===== config.mk =====
export PLATFORM = asap7
export DESIGN_NAME = adc_lvds_frame_tx
export DESIGN_NICKNAME = d
export VERILOG_FILES = /design/src/rtl/adc_lvds_frame_tx.sv
export SDC_FILE = /design/constraint.sdc
export NUM_CORES = 1
export LEC_CHECK = 0
export ABC_CLOCK_PERIOD_IN_PS = 473
export BUFFER_PORTS_ARGS = -buffer_cell BUFx2_ASAP7_75t_R
export CAP_MARGIN = 20
export CELL_PAD_IN_SITES_DETAIL_PLACEMENT = 0
export CELL_PAD_IN_SITES_GLOBAL_PLACEMENT = 1
export CORE_ASPECT_RATIO = 1.1
export CORE_MARGIN = 1
export CORE_UTILIZATION = 44
export CORNER = WC
export CTS_BUF_LIST = BUFx4_ASAP7_75t_R BUFx8_ASAP7_75t_R
export CTS_CLUSTER_SIZE = 10
export DETAILED_ROUTE_END_ITERATION = 7
export PLACE_DENSITY = 0.82
export REMOVE_ABC_BUFFERS = 1
export SYNTH_ARGS = -nofsm -noshare
export SYNTH_HDL_FRONTEND = slang
export SYNTH_SLANG_ARGS = --single-unit

===== constraint.sdc =====
# times in ps, capacitances in fF
create_clock -name clk -period 473 [get_ports clk]
set_clock_uncertainty 20 [all_clocks]
set_input_delay 0 -clock clk [delete_from_list [all_inputs] [get_ports clk]]
set_output_delay 0 -clock clk [all_outputs]
set_load 1 [all_outputs]

===== src/rtl/adc_lvds_frame_tx.sv =====
// adc_lvds_frame_tx: multi-lane serializer sending DATA_WIDTH-bit frames MSB first with a framing clock.
// Define ADC_TX_TEST_PATTERN_EN to add test_mode and the built-in pattern generator.
module adc_lvds_frame_tx #(
  parameter int NUM_CHANNELS = 4,
  parameter int DATA_WIDTH   = 12,
  parameter bit DIN_INVERTED = 1'b0,
  parameter bit FCO_INVERTED = 1'b0
) (
  input  logic                               clk,
  input  logic                               rstn,
`ifdef ADC_TX_TEST_PATTERN_EN
  input  logic [1:0]                         test_mode,
`endif
  input  logic                               tx_en,
  input  logic [NUM_CHANNELS*DATA_WIDTH-1:0] sample_data,
  input  logic                               sample_valid,
  output logic                               sample_ready,
  output logic [NUM_CHANNELS-1:0]            dout,
  output logic                               fco,
  output logic                               frame_start,
  output logic                               busy,
  output logic [15:0]                        underrun_cnt
);
  localparam int CW = $clog2(DATA_WIDTH);
  localparam int TW = NUM_CHANNELS * DATA_WIDTH;
  localparam logic [CW-1:0] LAST = CW'(DATA_WIDTH - 1);
  localparam logic [CW-1:0] HALF = CW'(DATA_WIDTH / 2);

  typedef enum logic {IDLE, RUN} state_t;

  state_t                  state_q, state_d;
  logic [CW-1:0]           bit_cnt_q, bit_cnt_d;
  logic [TW-1:0]           shift_q, shift_d, held_q, held_d, src;
  logic [15:0]             underrun_cnt_q, underrun_cnt_d;
  logic [NUM_CHANNELS-1:0] dout_q, dout_d, lane_msb;
  logic [DATA_WIDTH-1:0]   lane, pat_word;
  logic                    fco_q, fco_d, fs_q, fs_d;
  logic                    boundary, open, hs, load, underrun, pat_on;

`ifdef ADC_TX_TEST_PATTERN_EN
  localparam logic [DATA_WIDTH-1:0] ALT = {(DATA_WIDTH / 2){2'b10}};
  localparam logic [DATA_WIDTH-1:0] MID = {1'b1, {(DATA_WIDTH - 1){1'b0}}};
  logic [DATA_WIDTH-1:0] pat_q, pat_d, pat_idx;
  // Frame index restarts at 0 on every IDLE exit; it drives both ramp value and alternation phase.
  assign pat_on   = test_mode != 2'b00;
  assign pat_idx  = state_q == IDLE ? '0 : pat_q;
  assign pat_word = test_mode == 2'b01 ? pat_idx :
                    test_mode == 2'b10 ? (pat_idx[0] ? ~ALT : ALT) : MID;
  assign pat_d    = (load && pat_on) ? pat_idx + 1'b1 : pat_q;
  always_ff @(posedge clk or negedge rstn) begin
    if (!rstn) pat_q <= '0;
    else       pat_q <= pat_d;
  end
`else
  assign pat_on   = 1'b0;
  assign pat_word = '0;
`endif

  assign boundary     = state_q == RUN && bit_cnt_q == LAST;
  assign open         = tx_en && (state_q == IDLE || boundary);
  assign sample_ready = open && !pat_on;
  assign hs           = sample_ready && sample_valid;
  // At a frame boundary a new frame always starts while enabled: fresh data, pattern or held word.
  assign load         = open && (pat_on || sample_valid || boundary);
  assign underrun     = load && !pat_on && !sample_valid;
  assign src          = pat_on ? {NUM_CHANNELS{pat_word}} : hs ? sample_data : held_q;

  always_ff @(posedge clk or negedge rstn) begin
    if (!rstn) begin
      state_q   <= IDLE;
      bit_cnt_q <= '0;
    end else begin
      state_q   <= state_d;
      bit_cnt_q <= bit_cnt_d;
    end
  end

  always_comb begin
    state_d   = load ? RUN : (state_q == IDLE || boundary) ? IDLE : RUN;
    bit_cnt_d = (state_d == RUN && !load) ? bit_cnt_q + 1'b1 : '0;
  end

  always_comb begin
    held_d         = hs ? sample_data : held_q;
    underrun_cnt_d = (underrun && underrun_cnt_q != 16'hFFFF) ? underrun_cnt_q + 16'd1 : underrun_cnt_q;
    shift_d        = '0;
    lane_msb       = '0;
    lane           = '0;
    for (int i = 0; i < NUM_CHANNELS; i++) begin
      lane = load ? src[i*DATA_WIDTH +: DATA_WIDTH] : shift_q[i*DATA_WIDTH +: DATA_WIDTH];
      lane_msb[i] = lane[DATA_WIDTH-1];
      shift_d[i*DATA_WIDTH +: DATA_WIDTH] = lane << 1;
    end
    dout_d = (state_d == RUN ? lane_msb : '0) ^ {NUM_CHANNELS{DIN_INVERTED}};
    fco_d  = (state_d == RUN && bit_cnt_d < HALF) ^ FCO_INVERTED;
    fs_d   = load;
  end

  always_ff @(posedge clk or negedge rstn) begin
    if (!rstn) begin
      shift_q        <= '0;
      held_q         <= '0;
      underrun_cnt_q <= '0;
      dout_q         <= {NUM_CHANNELS{DIN_INVERTED}};
      fco_q          <= FCO_INVERTED;
      fs_q           <= 1'b0;
    end else begin
      shift_q        <= shift_d;
      held_q         <= held_d;
      underrun_cnt_q <= underrun_cnt_d;
      dout_q         <= dout_d;
      fco_q          <= fco_d;
      fs_q           <= fs_d;
    end
  end

  assign dout         = dout_q;
  assign fco          = fco_q;
  assign frame_start  = fs_q;
  assign busy         = state_q == RUN;
  assign underrun_cnt = underrun_cnt_q;
endmodule


==> run metrics <==
most congested layer reported by global routing M3; root buffer cell BUFx4; Post-Synthesis Cell Area 80.6 um^2; Final Max Slew Viols 0; post-synthesis area per instance 0.154 um^2; initial drt markers 193; Final WS setup 6.33 ps; unrepaired setup endpoints after global routing yes; Reg2Reg Depth 7; overall fraction of global-route tracks in use 0.0838; DR pass1 iterations 6; buffer levels on the longest clock path 2; floorplan die height 16.2 um; routed via count divided by cell count 5.83; worst hold path type in -> async; total of buffers placed on input and output ports 75; final design utilization 0.652; Die Span X 14.9 um; worst slack, placed 1.86 ps; largest fanout on the critical path 37; row cnt 52; total number of vias 6387; smallest hold slack 2.96 ps; fill count 911; number of global-route vias before repair 6083; number of distinct standard cells referenced by the synthesized netlist 26; clock tree from TritonCTS built; total routed wirelength 1680 um; biggest cell delay along the critical path 91 ps; crit path kind reg -> reg; placed wire-length estimate 983 um; sequential cell area fraction in the yosys report 0.560; Relative slew margins 0.568; Worst-Margin Slew 138 ps; yosys warns 1; crit start category flip-flop; routing usage on M2 0.176; crit-path leading delay family compound AO/OA/AOI/OAI gates; H-tree lvl count 4; total of max-cap violations 0; top-level port count 76; required time of the worst setup path 555 ps; DRC violations left 0; fraction of final layout cells sized beyond drive strength 1 0.540; initial standard-cell utilization of the core 0.447; peak supply drop 0.00272 V; GPL Wtd Cong 0.559; Power Total 944 uW; final-report setup violation count 0; overall die area 241 um^2; multi-input gate area in the final layout 29.8 um^2; #FFs+latches synth 119; M3 Resource Use GR 0.182; Remaining Overflow, GRT 0; result of the run completed; type of destination of the critical path flip-flop; layout-stage area growth over the synthesis result 45.9%; Setup Total Neg Slack 0 ps; number of buffers and inverters on the critical path 2; Tcrit/Tclk final 0.987; worst path cell trace BUFx2, NOR2x1, AO31x2, NAND3x1, BUFx5, OA211x2, AO21x1; Clock transition at path regs 21 ps; instance count on the critical path 7; average detailed-routed wire length per instance 1.54 um; Period minus WS final 467 ps; total inserted antenna cells 0; core area 180 um^2; number of nets at the end of the flow 1031; number of CTS-inserted buffers 17; CP max stage cell DFFASRHQNx1; GR Util M4 0.0304; largest net degree at the start of global routing 56; sequential standard cell area 45.1 um^2; Cell Count, Final, Fillers Out 1095; Sinks on Clock Net 119; Clock Latency Late Sink 113 ps; Highest Clock Rate 2.14 GHz; Placement Cell Area 94.8 um^2; critical path data arrival time 548 ps; antenna viol nets, final 0; post-route cell area 118 um^2; number of instances in the synthesized netlist 522; endpoints failing hold 0; power density normalized to cell area 8030 nW/um^2; leakage power total 1220 nW; Placed Instances 820; first-pass GRT wire length 2680 um
[Yosys cell counts]
cell type    instances  area (um^2)
XNOR2x1              1        0.175
BUFx3                3        0.262
OA21x2              47         4.80
OR4x1                9        0.919
OR5x1                3        0.350
NAND2x1             46         4.02
AO211x2              1        0.233
AND3x1               2        0.175
NAND3x1              1        0.160
AND2x2              10        0.875
NOR3x1               1        0.160
AOI22x1              4        0.583
DFFASRHQNx1        119         45.1
OR2x2               42         3.67
TIEHIx1              1       0.0437
AO31x2               1        0.233
XOR2x2               1        0.160
INVx1               75         3.28
NOR2x1               9        0.787
XNOR2x2             10         1.60
AO21x1              46         4.02
OA211x2             40         4.67
OAI21x1              8        0.933
OR3x1               12         1.05
AOI221x1             1        0.204
BUFx2               29         2.11
[worst register-to-register path: stages (launching register included)]
cell and delay, ps:
DFFASRHQNx1 91, BUFx2 43, NOR2x1 30, AO31x2 50, NAND3x1 27, BUFx5 64
OA211x2 97, AO21x1 35
[cell type report]
type	instances	area share
Sequential cell	119	0.384
Multi-Input combinational cell	295	0.254
Timing Repair Buffer	352	0.225
Tie cell	119	0.0443
Clock buffer	29	0.0388
Inverter	75	0.0279
Tap cell	104	0.0258
Clock inverter	2	0.00112
[placed cells by master (no fill, tap or decap), drive strengths merged]
cell type	count
AND2	10
DFFASRHQN	119
NAND3	1
AOI22	4
OR2	42
OAI21	8
TIEHI	119
AOI221	1
AO211	1
AO21	46
OA211	40
XNOR2	11
NOR2	9
AO31	1
OR5	3
OR4	9
OR3	12
AND3	2
NOR3	1
XOR2	1
INV	77
BUF	381
NAND2	46
OA21	47
[metal layers]
layer	routed length, um	part of all wire
M5	39	0.023
M3	901	0.54
M7	0	0
M2	610	0.36
M6	0	0
M4	132	0.078
[state kept, by name, summed over array words and instances, names as in the netlist]
| name | cells |
|---|---|
| underrun_cnt | 16 |
| shift_q | 44 |
| dout | 4 |
| frame_start | 1 |
| fco | 1 |
| busy | 1 |
| held_q | 48 |
| bit_cnt_q | 4 |
[cells by family after synthesis]
| kind of cell | synth area share |
|---|---|
| AO/OA/AOI/OAI | 0.194 |
| XOR/XNOR | 0.0241 |
| buffers and inverters | 0.0702 |
| flip-flops | 0.560 |
| other | 0.000543 |
| AND/OR/NAND/NOR | 0.151 |
[power by group]
| part | switching [mW] | leakage, nW | internal, mW |
|---|---|---|---|
| Sequential | 0.0345 | 277 | 0.346 |
| Combinational | 0.139 | 853 | 0.196 |
| Clock | 0.0834 | 85.9 | 0.144 |
| Total | 0.257 | 1220 | 0.686 |
[timing repair]
item                                    in CTS  in global routing
setup buffers                                0                  4
endpoints found under the hold margin      204                 75
hold buffers                               172                 68
pin swaps                                    1                  2
endpoints found under the setup margin       5                 30
[final timing paths]
path / slack, ps / to / start
worst min-delay path: 3 / dout[3] / rstn
min in group clk: 3 / underrun_cnt[7] / sample_valid
max in group asynchronous: 358 / held_q[39] / rstn
worst max-delay path: 6 / shift_q[15] / bit_cnt_q[0]
worst min register to register: 70 / underrun_cnt[15] / underrun_cnt[15]
worst max register to register: 6 / shift_q[15] / bit_cnt_q[0]
(Power assumes the default switching activity.)
